## src/rtl/multiplier_sequential_n_bit.sv

```systemverilog
// Sequential shift-add WIDTH x WIDTH multiplier with signed/unsigned select.
// Start/Busy/Done handshake; one shift-add iteration per clock in CALC.
module multiplier_sequential_n_bit #(
    parameter int unsigned WIDTH = 8
) (
    input  logic                 Clock_In,
    input  logic                 Reset_In,
    input  logic                 Start_In,
    input  logic                 Signed_In,
    input  logic [WIDTH-1:0]     Data_A_In,
    input  logic [WIDTH-1:0]     Data_B_In,
    output logic                 Busy_Out,
    output logic                 Done_Out,
    output logic [2*WIDTH-1:0]   Multiplied_Result_Out
);

    localparam int unsigned CW = $clog2(WIDTH + 1);

    typedef enum logic [1:0] {
        IDLE,
        CALC,
        DONE
    } state_t;

    state_t               state_q, state_d;
    logic [CW-1:0]        cnt_q, cnt_d;
    logic [WIDTH-1:0]     mcand_q, mcand_d;
    logic [2*WIDTH-1:0]   acc_q, acc_d;
    logic [2*WIDTH-1:0]   result_q, result_d;
    logic                 neg_q, neg_d;

    logic [WIDTH-1:0]     mag_a, mag_b;
    logic [WIDTH:0]       sum;
    logic [2*WIDTH-1:0]   acc_shift;

    // Operands are multiplied as magnitudes; the sign is reapplied on the full product.
    always_comb begin
        mag_a     = (Signed_In && Data_A_In[WIDTH-1]) ? -Data_A_In : Data_A_In;
        mag_b     = (Signed_In && Data_B_In[WIDTH-1]) ? -Data_B_In : Data_B_In;
        sum       = {1'b0, acc_q[2*WIDTH-1:WIDTH]} + (acc_q[0] ? {1'b0, mcand_q} : '0);
        acc_shift = {sum, acc_q[WIDTH-1:1]};
    end

    always_comb begin
        state_d  = state_q;
        cnt_d    = cnt_q;
        mcand_d  = mcand_q;
        acc_d    = acc_q;
        result_d = result_q;
        neg_d    = neg_q;
        unique case (state_q)
            IDLE: begin
                if (Start_In) begin
                    mcand_d = mag_a;
                    acc_d   = {{WIDTH{1'b0}}, mag_b};
                    neg_d   = Signed_In & (Data_A_In[WIDTH-1] ^ Data_B_In[WIDTH-1]);
                    cnt_d   = CW'(WIDTH);
                    state_d = CALC;
                end
            end
            CALC: begin
                acc_d = acc_shift;
                cnt_d = cnt_q - CW'(1);
                if (cnt_q == CW'(1)) begin
                    result_d = neg_q ? -acc_shift : acc_shift;
                    state_d  = DONE;
                end
            end
            DONE: begin
                state_d = IDLE;
            end
            default: begin
                state_d = IDLE;
            end
        endcase
    end

    always_ff @(posedge Clock_In or posedge Reset_In) begin
        if (Reset_In) begin
            state_q  <= IDLE;
            cnt_q    <= '0;
            mcand_q  <= '0;
            acc_q    <= '0;
            result_q <= '0;
            neg_q    <= 1'b0;
        end else begin
            state_q  <= state_d;
            cnt_q    <= cnt_d;
            mcand_q  <= mcand_d;
            acc_q    <= acc_d;
            result_q <= result_d;
            neg_q    <= neg_d;
        end
    end

    assign Busy_Out              = (state_q != IDLE);
    assign Done_Out              = (state_q == DONE);
    assign Multiplied_Result_Out = result_q;

endmodule
```

## config.mk

```make
export PLATFORM = asap7
export DESIGN_NAME = multiplier_sequential_n_bit
export DESIGN_NICKNAME = d
export VERILOG_FILES = /design/src/rtl/multiplier_sequential_n_bit.sv
export SDC_FILE = /design/constraint.sdc
export NUM_CORES = 1
export LEC_CHECK = 0
export ABC_AREA = 1
export BUFFER_PORTS_ARGS = -buffer_cell BUFx2_ASAP7_75t_R
export CAP_MARGIN = 20
export CORE_MARGIN = 1
export CORE_UTILIZATION = 54
export CORNER = TC
export CTS_CLUSTER_SIZE = 28
export DETAILED_ROUTE_END_ITERATION = 12
export PLACE_DENSITY = 0.89
export SLEW_MARGIN = 25
export SYNTH_ARGS = -nofsm -noshare
export SYNTH_HDL_FRONTEND = slang
export SYNTH_SLANG_ARGS = --single-unit
```

## constraint.sdc

```tcl
# times in ps, capacitances in fF
create_clock -name Clock_In -period 350 [get_ports Clock_In]
set_input_delay 105 -clock Clock_In [delete_from_list [all_inputs] [get_ports Clock_In]]
set_output_delay 105 -clock Clock_In [all_outputs]
set_load 10 [all_outputs]
```

==> results.py, run 1 <==
metrics = {
    "finish": {
        "drive_gt1_share_pct": 29.4,
        "fin_area_um2": 60.9,
        "n_antenna_cell": 0,
        "fin_nets": 524,
        "area_growth_pct": 20.6,
        "fill_cells": 435,
    },
    "yosys": {
        "syn_avg_cell_area_um2": 0.132,
        "synth_top_area_share_pct": 35.3,
        "synth_commonest_cells": "INVx1, NOR2x1, DFFASRHQNx1",
        "synthTopCellsByArea": "DFFASRHQNx1, NOR2x1, XOR2x2",
        "seq_area_frac_synth_pct": 35.3,
        "synth_cells": 382,
        "synth_area_um2": 50.5,
        "netlist-cell-type-count": 33,
        "yosysWarnings": 1,
        "synth_top_flop_cell": "DFFASRHQNx1",
        "synthArstFlopShare_pct": 100,
        "synth.most_common_cell": "INVx1",
        "yosys.area.top_type": "DFFASRHQNx1",
        "ys_ff_latch": 47,
    },
    "clock_tree": {
        "clk_latency_ps": 60,
        "cts.sinks": 47,
        "numCtsBuffers": 5,
        "cts_root_buf": "BUFx2",
        "cts_buffer_depth": 2,
        "hold_buffers": 0,
        "path_clk_slew_ps": 47,
        "cts_tree": "built",
        "htree_levels": 2,
    },
    "timing": {
        "slew_viol_final": 0,
        "setup_viol": 3,
        "worstMarginPinSlew_ps": 208,
        "rsz0062_at_grt": "yes",
        "timing.final.ws_setup_ps": -7.07,
        "fmax_mhz": 2800,
        "post-route-period-util_pct": 102,
        "hold_viol": 0,
        "period_needed_ps": 357,
        "slew_headroom_pct": 35.1,
        "fin_skew_ps": 7.26,
    },
    "power_and_ir_drop": {
        "cellLeakagePower_nw": 42.9,
        "power.density_nw_per_um2": 19000,
        "peakVddDrop_mv": 5.62,
    },
    "outcome": {
        "outcome": "finished, violations left",
        "violations": "negative setup slack",
    },
    "critical_path": {
        "critical_path_required_ps": 389,
        "end_kind": "flop",
        "critPathLaunchType": "flop",
        "critPathArrivalTime_ps": 396,
        "critPathMaxFanout": 4,
        "reg2reg_depth": 13,
        "crit_type": "reg2reg",
    },
    "floorplanning": {
        "coreArea_um2": 90.8,
        "dieArea_um2": 136,
        "start_util_pct": 55.6,
        "die_y_um": 11.7,
        "rows": 35,
        "pin_count": 38,
        "fp.dieW_um": 11.7,
    },
    "global_routing": {
        "grt_overflow_total": 0,
        "grt_pass1_vias": 3352,
        "grt_pass1_wl_um": 1500,
        "grt.total_usage_pct": 8.28,
        "grt_start_max_net_pins": 48,
    },
    "placement": {
        "place_congestion": 0.517,
        "dp_hpwl_um": 699,
        "place_area_um2": 59.3,
        "dpl_worst_slack_ps": -6.26,
        "portBuffers": 37,
    },
    "route": {
        "routed_wirelength_um": 870,
        "routed_via_density": 6.08,
        "drc_errors": 0,
        "wl_per_cell_um": 1.52,
        "dr.pass1.iters": 4,
        "drtIter0Drc": 97,
        "vias": 3491,
        "antenna_left": 0,
    },
    "worst_hold_path": {
        "min_path_cells": 1,
        "min_path_type": "reg2reg",
    },
    "flow_run": {
        "max_cap_viol_count": 0,
    },
}
power breakdown:
| group | internal (mW) | switching, mW | total [mW] |
|---|---|---|---|
| sequential | 0.243 | 0.0688 | 0.312 |
| clock | 0.0199 | 0.0561 | 0.0760 |
| combinational | 0.341 | 0.426 | 0.767 |
| total | 0.604 | 0.551 | 1.15 |
routing by layer:
metal | share of wire [%] | wire length, µm | global-route usage [%] | vias up
M1 | - | - | - | 1403
M2 | 34 | 300 | 18.5 | 1849
M3 | 52 | 449 | 17.7 | 213
M4 | 11 | 98 | 2.45 | 26
M5 | 2.4 | 21 | 1.47 | 0
M6 | 0 | 0 | 0 | 0
M7 | 0 | 0 | 0 | -
layout make-up:
type	instances	area [µm²]	share of cell area, %
Multi-Input combinational cell	255	28.4	46.7
Sequential cell	47	17.8	29.3
Timing Repair Buffer	79	6.78	11.1
Inverter	68	3.12	5.13
Tie cell	47	2.06	3.38
Tap cell	70	2.04	3.35
Clock buffer	5	0.365	0.599
Clock inverter	3	0.292	0.479
final timing paths:
path	start	to	slack, ps
worst max-delay path	acc_q[0]$_DFFE_PP0P_	Multiplied_Result_Out[13]$_DFFE_PP0P_	-7
worst min-delay path	mcand_q[7]$_DFFE_PP0P_	mcand_q[7]$_DFFE_PP0P_	54
worst max register to register	acc_q[0]$_DFFE_PP0P_	Multiplied_Result_Out[13]$_DFFE_PP0P_	-7
worst min register to register	mcand_q[7]$_DFFE_PP0P_	mcand_q[7]$_DFFE_PP0P_	54
max in group asynchronous	Reset_In	acc_q[11]$_DFFE_PP0P_	216
min in group asynchronous	Reset_In	Multiplied_Result_Out[5]$_DFFE_PP0P_	86
kinds of logic after synthesis:
family	after synthesis	synth area share, %
xor+xnor	32	10.3
other cells	1	0.0867
fa+ha+maj	1	0.405
simple gates	122	24.4
compound gates	100	20.9
flops	47	35.3
buf+inv	79	8.55
worst max-delay path, stage by stage, from the launching register on:
cell and delay (ps):
DFFASRHQNx1 69, BUFx6f 25, NOR3x2 18, FAx1 28, INVx1 23, NAND3x1 27, OAI21x1 16, XNOR2x1 33
INVx2 15, NAND2x1 12, OAI21x1 21, AND2x2 25, OAI21x1 11, OAI21x1 11
flip-flops by register name, indices dropped and copies added, names as in the netlist:
register,flops
acc_q,16
mcand_q,8
Multiplied_Result_Out,16
neg_q,1
cnt_q,4
state_q,2
per-stage QoR:
| step | utilization, % | power, mW | TNS, ps | hold WS, ps | std cells |
|---|---|---|---|---|---|
| after floorplan | - | 0.917 | -106 | 54.7 | 428 |
| after global placement | 65.3 | 1.04 | 0 | 56.7 | 560 |
| after detailed placement | 65.3 | 1.06 | -15.6 | 57.0 | 560 |
| after CTS | 66.7 | 1.14 | -13.8 | 53.9 | 572 |
| after global routing | 67.0 | 1.20 | -48.8 | 57.4 | 574 |
| final | 67.0 | 1.15 | -17.5 | 53.9 | 574 |
cell usage in the layout (no fill, tap or decap), drive strengths merged:
master,count
AND2,5
AND3,11
AO21,39
AO22,4
AO221,1
AO32,9
AOI21,10
AOI22,1
BUF,84
DFFASRHQN,47
FA,1
INV,71
NAND2,28
NAND3,1
NOR2,61
NOR3,9
OA21,6
OA211,1
OAI21,29
OR3,4
OR4,3
TIEHI,47
XNOR2,7
XOR2,25
what timing repair did:
action	CTS	global route
resized for setup	6	1
setup endpoints to repair	4	5
setup buffers	4	3
pin swaps	10	5
gates cloned	0	0
Note: power is estimated with default switching activity, not from simulation.
==> run 2: changes to the inputs <==
ABC_AREA = unset   (was 1)
BUFFER_PORTS_ARGS = -buffer_cell BUFx3_ASAP7_75t_R   (was -buffer_cell BUFx2_ASAP7_75t_R)
CORE_MARGIN = unset   (was 1)
==> run 2 against run 1 <==
The run still ends with negative setup slack unresolved. Via count is 2.5% higher. Setup slack worse by 47 ps. Clock-buffer cell count is 1 higher. Flip-flop and latch count stayed put. Critical endpoint is now Multiplied_Result_Out[14]$_DFFE_PP0P_. Die area is 1.6% lower. Sequential power is 9.3% higher.
==> results.py, run 2 <==
metrics = {
    "critical_path": {
        "cpMostUsedCell": "OA21x2",
        "critPathMaxFanout": 4,
        "critPathLaunchType": "flop",
        "critPathMaxStageDelay_ps": 70,
        "critPathArrivalTime_ps": 449,
        "crit_buf_inv": 2,
        "path_delay_family": "compound AO/OA/AOI/OAI gates",
        "critical_path_required_ps": 395,
        "path_cells": "OR3x1 > INVx1 > FAx1 > BUFx3 > AO221x1 > AO33x2 > OA21x2 > XOR2x2 > AO31x2 > XNOR2x1 > OA21x2",
        "slowest_stage": "DFFASRHQNx1",
        "crit_type": "reg2reg",
        "end_kind": "flop",
    },
    "power_and_ir_drop": {
        "power.density_nw_per_um2": 23400,
        "seqPwrFrac_pct": 24.5,
        "pwr-share-comb_pct": 69.6,
        "intPower_mw": 0.775,
        "power_switching_mw": 0.615,
        "clkPwrFrac_pct": 5.9,
        "cellLeakagePower_nw": 43.8,
        "peakVddDrop_mv": 8.98,
        "power_switching_share_pct": 44.2,
    },
    "finish": {
        "drive_gt1_share_pct": 40.4,
        "fin_nets": 485,
        "fill_cells": 442,
        "final_cell_mix": "BUFx3, DFFASRHQNx1, TIEHIx1",
        "area_growth_pct": 19.8,
        "fin_area_um2": 59.3,
        "final_util_pct": 66.1,
        "n_antenna_cell": 0,
        "layout_commonest_cell": "BUFx3",
    },
    "yosys": {
        "synthTopCellsByArea": "DFFASRHQNx1, AO21x1, OA21x2",
        "syn_avg_cell_area_um2": 0.140,
        "yosys.area.top_type": "DFFASRHQNx1",
        "synth_top_area_share_pct": 36.0,
        "synth.most_common_cell": "DFFASRHQNx1",
        "synth_area_um2": 49.5,
        "synth_top_flop_cell": "DFFASRHQNx1",
        "netlist-cell-type-count": 42,
        "synth_cells": 353,
        "seq_area_frac_synth_pct": 36.0,
        "ys_ff_latch": 47,
        "synth_commonest_cells": "DFFASRHQNx1, AO21x1, INVx1",
        "synthArstFlopShare_pct": 100,
        "yosysWarnings": 1,
    },
    "placement": {
        "place_area_um2": 57.9,
        "place_congestion": 0.523,
        "dp_hpwl_um": 706,
        "portBuffers": 37,
    },
    "clock_tree": {
        "cts_buffer_depth": 2,
        "hold_buffers": 0,
        "clk_latency_ps": 59,
        "path_clk_slew_ps": 45,
        "numCtsBuffers": 5,
        "cts.sinks": 47,
        "cts_tree": "built",
        "htree_levels": 2,
        "cts_root_buf": "BUFx2",
    },
    "timing": {
        "post-route-period-util_pct": 115,
        "fmax_mhz": 2480,
        "timing.final.ws_setup_ps": -53.8,
        "setup_viol": 8,
        "slew_headroom_pct": 37.2,
        "hold_viol": 0,
        "period_needed_ps": 404,
        "rsz0062_at_grt": "yes",
        "slew_viol_final": 0,
        "worstMarginPinSlew_ps": 201,
        "fin_skew_ps": 7.15,
        "holdWs_ps": 63.5,
    },
    "outcome": {
        "violations": "negative setup slack",
        "outcome": "finished, violations left",
    },
    "route": {
        "dr.pass1.iters": 5,
        "drc_errors": 0,
        "drtIter0Drc": 129,
        "antenna_left": 0,
        "wl_m2_um": 328,
        "vias": 3580,
        "routed_via_density": 6.69,
        "wl_per_cell_um": 1.77,
        "wl_m3_um": 493,
        "routed_wirelength_um": 946,
        "wl_m4_um": 104,
    },
    "floorplanning": {
        "start_util_pct": 55.1,
        "die_y_um": 11.6,
        "dieArea_um2": 134,
        "fp.dieW_um": 11.6,
        "coreArea_um2": 89.8,
        "rows": 35,
        "pin_count": 38,
    },
    "global_routing": {
        "grt_pass1_wl_um": 1580,
        "grt_start_max_net_pins": 48,
        "grt.total_usage_pct": 8.88,
        "grt_overflow_total": 0,
        "grt_pass1_vias": 3318,
    },
    "worst_hold_path": {
        "min_path_type": "in2reg",
    },
    "flow_run": {
        "max_cap_viol_count": 0,
    },
}
## run 2: final cells by class
class / count / area (µm²) / share of cell area [%]
well taps: 70 / 2.04 / 3.44
tie cells: 47 / 2.06 / 3.46
multi-input cells: 245 / 27.8 / 46.9
repair buffers: 82 / 7.29 / 12.3
clock inverters: 2 / 0.190 / 0.319
clock buffers: 6 / 0.539 / 0.909
flip-flops and latches: 47 / 17.8 / 30.0
inverters: 36 / 1.59 / 2.68
## run 2: per-stage QoR
stage / instances / total power [mW] / setup WS [ps] / TNS, ps
floorplan: 399 / 1.10 / -68.3 / -313
global placement: 520 / 1.27 / -38.3 / -149
detailed placement: 520 / 1.29 / -47.0 / -192
CTS: 532 / 1.38 / -49.8 / -228
global route: 535 / 1.44 / -60.2 / -338
finish: 535 / 1.39 / -53.8 / -277
## run 2: layer usage
layer	GRT usage, %	vias up	part of all wire, %
M1	-	1371	-
M2	20.5	1943	35
M3	18.7	244	52
M4	2.05	22	11
M5	1.88	0	2.0
M6	0	0	0
M7	0	-	0
## run 2: timing repair
action                     CTS  global route
setup endpoints to repair    8             9
setup buffers                4             3
resized for setup            3             0
pin swaps                   10             6
## run 2: cell families after synthesis
logic type | synth area share [%]
compound gates | 24.5
fa+ha+maj | 0.677
buf+inv | 7.89
flops | 36.0
other cells | 0.0883
xor+xnor | 11.5
simple gates | 19.3
## run 2: final timing paths
| check | start | endpoint | slack [ps] | cells past startpoint |
|---|---|---|---|---|
| setup reg to reg | acc_q[0]$_DFFE_PP0P_ | Multiplied_Result_Out[14]$_DFFE_PP0P_ | -54 | 11 |
| hold / removal | Data_A_In[0] | mcand_q[0]$_DFFE_PP0P_ | 64 | 2 |
| min in group asynchronous | Reset_In | Multiplied_Result_Out[0]$_DFFE_PP0P_ | 82 | 2 |
| setup / recovery | acc_q[0]$_DFFE_PP0P_ | Multiplied_Result_Out[14]$_DFFE_PP0P_ | -54 | 11 |
| max in group asynchronous | Reset_In | acc_q[13]$_DFFE_PP0P_ | 221 | 2 |
| hold reg to reg | Multiplied_Result_Out[15]$_DFFE_PP0P_ | Multiplied_Result_Out[15]$_DFFE_PP0P_ | 65 | 1 |
## run 2: power by group through the flow
stage | clock network, mW | logic, mW | registers (mW)
2_1_floorplan | 0 | 0.774 | 0.328
3_3_place_gp | 0 | 0.932 | 0.341
3_5_place_dp | 0 | 0.949 | 0.345
4_1_cts | 0.0821 | 0.961 | 0.339
5_1_grt | 0.0881 | 1.00 | 0.345
6_report | 0.0823 | 0.968 | 0.341
==> run 3: changes to the inputs <==
--- a/config.mk
+++ b/config.mk
@@ -8,11 +8,12 @@
 export BUFFER_PORTS_ARGS = -buffer_cell BUFx3_ASAP7_75t_R
 export CAP_MARGIN = 20
-export CORE_UTILIZATION = 54
+export CORE_UTILIZATION = 55
 export CORNER = TC
 export CTS_CLUSTER_SIZE = 28
 export DETAILED_ROUTE_END_ITERATION = 12
-export PLACE_DENSITY = 0.89
+export PLACE_DENSITY = 0.88
 export SLEW_MARGIN = 25
 export SYNTH_ARGS = -nofsm -noshare
 export SYNTH_HDL_FRONTEND = slang
 export SYNTH_SLANG_ARGS = --single-unit
+export TNS_END_PERCENT = 50
==> constraint.sdc (replaced) <==
# times in ps, capacitances in fF
create_clock -name Clock_In -period 510 [get_ports Clock_In]
set_input_delay 76.5 -clock Clock_In [delete_from_list [all_inputs] [get_ports Clock_In]]
set_output_delay 76.5 -clock Clock_In [all_outputs]
set_load 10 [all_outputs]
==> run 3 against run 2 <==
The flow now finishes without violations. Clock skew is 0.089 ps higher. Core utilization is 2.4 points lower. Clock power is 31% lower. Sequential power is 24% lower. Clock-buffer cell count stayed put. Critical endpoint unchanged.
==> results.py, run 3 (synthesis gave the netlist of run 2 again) <==
metrics = {
    "outcome": {
        "outcome": "complete, no violations",
    },
    "clock_tree": {
        "path_clk_slew_ps": 45,
        "clk_latency_ps": 58,
        "numCtsBuffers": 5,
        "cts.repair.resized": 0,
        "cts_root_buf": "BUFx2",
        "cts.sinks": 47,
        "cts_tree": "built",
        "cts_setup_buffers": 0,
        "htree_levels": 2,
        "cts_buffer_depth": 2,
        "hold_buffers": 0,
    },
    "timing": {
        "period_needed_ps": 442,
        "worstMarginPinSlew_ps": 196,
        "setup-tns-final_ps": 0,
        "setup_viol": 0,
        "slew_viol_final": 0,
        "holdWs_ps": 33.9,
        "post-route-period-util_pct": 86.6,
        "fmax_mhz": 2260,
        "fin_skew_ps": 7.23,
        "slew_headroom_pct": 38.8,
        "rsz0062_at_grt": "no",
        "hold_viol": 0,
    },
    "route": {
        "wl_per_cell_um": 1.66,
        "drtIter0Drc": 146,
        "antenna_left": 0,
        "drc_errors": 0,
        "routed_via_density": 6.78,
        "dr.pass1.iters": 3,
        "vias": 3313,
        "routed_wirelength_um": 813,
    },
    "global_routing": {
        "grt_start_max_net_pins": 48,
        "grt_pass1_wl_um": 1390,
        "m4_usage_pct": 1.80,
        "grt_pass1_vias": 3085,
        "grt.total_usage_pct": 7.71,
        "gr-usage-m2_pct": 18.5,
        "grt_most_used_layer": "M2",
        "grt_util_m3_pct": 15.8,
        "grt_overflow_total": 0,
    },
    "placement": {
        "place_area_um2": 54.5,
        "place_congestion": 0.546,
        "portBuffers": 37,
        "place_inst": 481,
        "dp_hpwl_um": 629,
    },
    "finish": {
        "final_cell_mix": "DFFASRHQNx1, TIEHIx1, BUFx3",
        "area_growth_pct": 11.6,
        "fin_area_um2": 55.2,
        "fin_nets": 441,
        "n_antenna_cell": 0,
        "final_cells": 489,
        "drive_gt1_share_pct": 33.7,
    },
    "critical_path": {
        "crit_type": "reg2reg",
        "critPathArrivalTime_ps": 485,
        "critPathMaxFanout": 5,
        "end_kind": "flop",
        "critPathLaunchType": "flop",
        "critical_path_required_ps": 553,
    },
    "floorplanning": {
        "fp.dieW_um": 11.5,
        "pin_count": 38,
        "start_util_pct": 57.1,
        "coreArea_um2": 86.8,
        "dieArea_um2": 132,
        "rows": 34,
        "die_y_um": 11.5,
    },
    "power_and_ir_drop": {
        "cellLeakagePower_nw": 37.6,
        "peakVddDrop_mv": 5.63,
        "power.density_nw_per_um2": 15400,
    },
    "worst_hold_path": {
        "min_path_type": "in2reg",
    },
    "flow_run": {
        "max_cap_viol_count": 0,
    },
}
[run 3: report_power, final]
group / switching, mW / internal, mW / total, mW
Combinational: 0.279 / 0.254 / 0.533
Clock: 0.0375 / 0.0189 / 0.0564
Sequential: 0.0754 / 0.183 / 0.258
Total: 0.392 / 0.456 / 0.848
[run 3: path summary, 6_finish.rpt]
| path | from | end | slack (ps) | depth (start not counted) |
|---|---|---|---|---|
| min in group asynchronous | Reset_In | Multiplied_Result_Out[1]$_DFFE_PP0P_ | 56 | 2 |
| hold / removal | Data_A_In[0] | mcand_q[0]$_DFFE_PP0P_ | 34 | 2 |
| max in group asynchronous | Reset_In | acc_q[8]$_DFFE_PP0P_ | 413 | 2 |
| hold reg to reg | Multiplied_Result_Out[15]$_DFFE_PP0P_ | Multiplied_Result_Out[15]$_DFFE_PP0P_ | 61 | 1 |
| setup reg to reg | acc_q[8]$_DFFE_PP0P_ | Multiplied_Result_Out[14]$_DFFE_PP0P_ | 68 | 11 |
| setup / recovery | acc_q[8]$_DFFE_PP0P_ | Multiplied_Result_Out[14]$_DFFE_PP0P_ | 68 | 11 |
[run 3: through the flow]
stage          power [mW]  setup slack [ps]  util, %
2_1_floorplan       0.751              73.0        -
3_3_place_gp        0.784              84.5     62.8
3_5_place_dp        0.795              76.4     62.8
4_1_cts             0.848              69.2     63.7
5_1_grt             0.877              56.5     63.7
6_report            0.848              68.2     63.7
[run 3: critical path: stages, from the launching register on]
cell         delay [ps]
DFFASRHQNx1          80
OR3x1                43
INVx1                20
FAx1                 39
OA21x2               36
OR3x1                32
AO33x2               45
OA21x2               24
XOR2x2               39
AO31x2               24
XNOR2x1              23
OA21x2               23
[run 3: per-layer routing]
metal	vias up	routed length [µm]
M2	1828	305
M7	-	0
M6	0	0
M5	0	14
M1	1284	-
M3	188	407
M4	13	85
[run 3: final cells by class]
cell class                      instances  area, µm²
Fill cell                             446       31.5
Multi-Input combinational cell        245       27.7
Sequential cell                        47       17.8
Timing Repair Buffer                   38       3.32
Tie cell                               47       2.06
Tap cell                               68       1.98
Inverter                               36       1.59
Clock buffer                            6      0.539
Clock inverter                          2      0.190
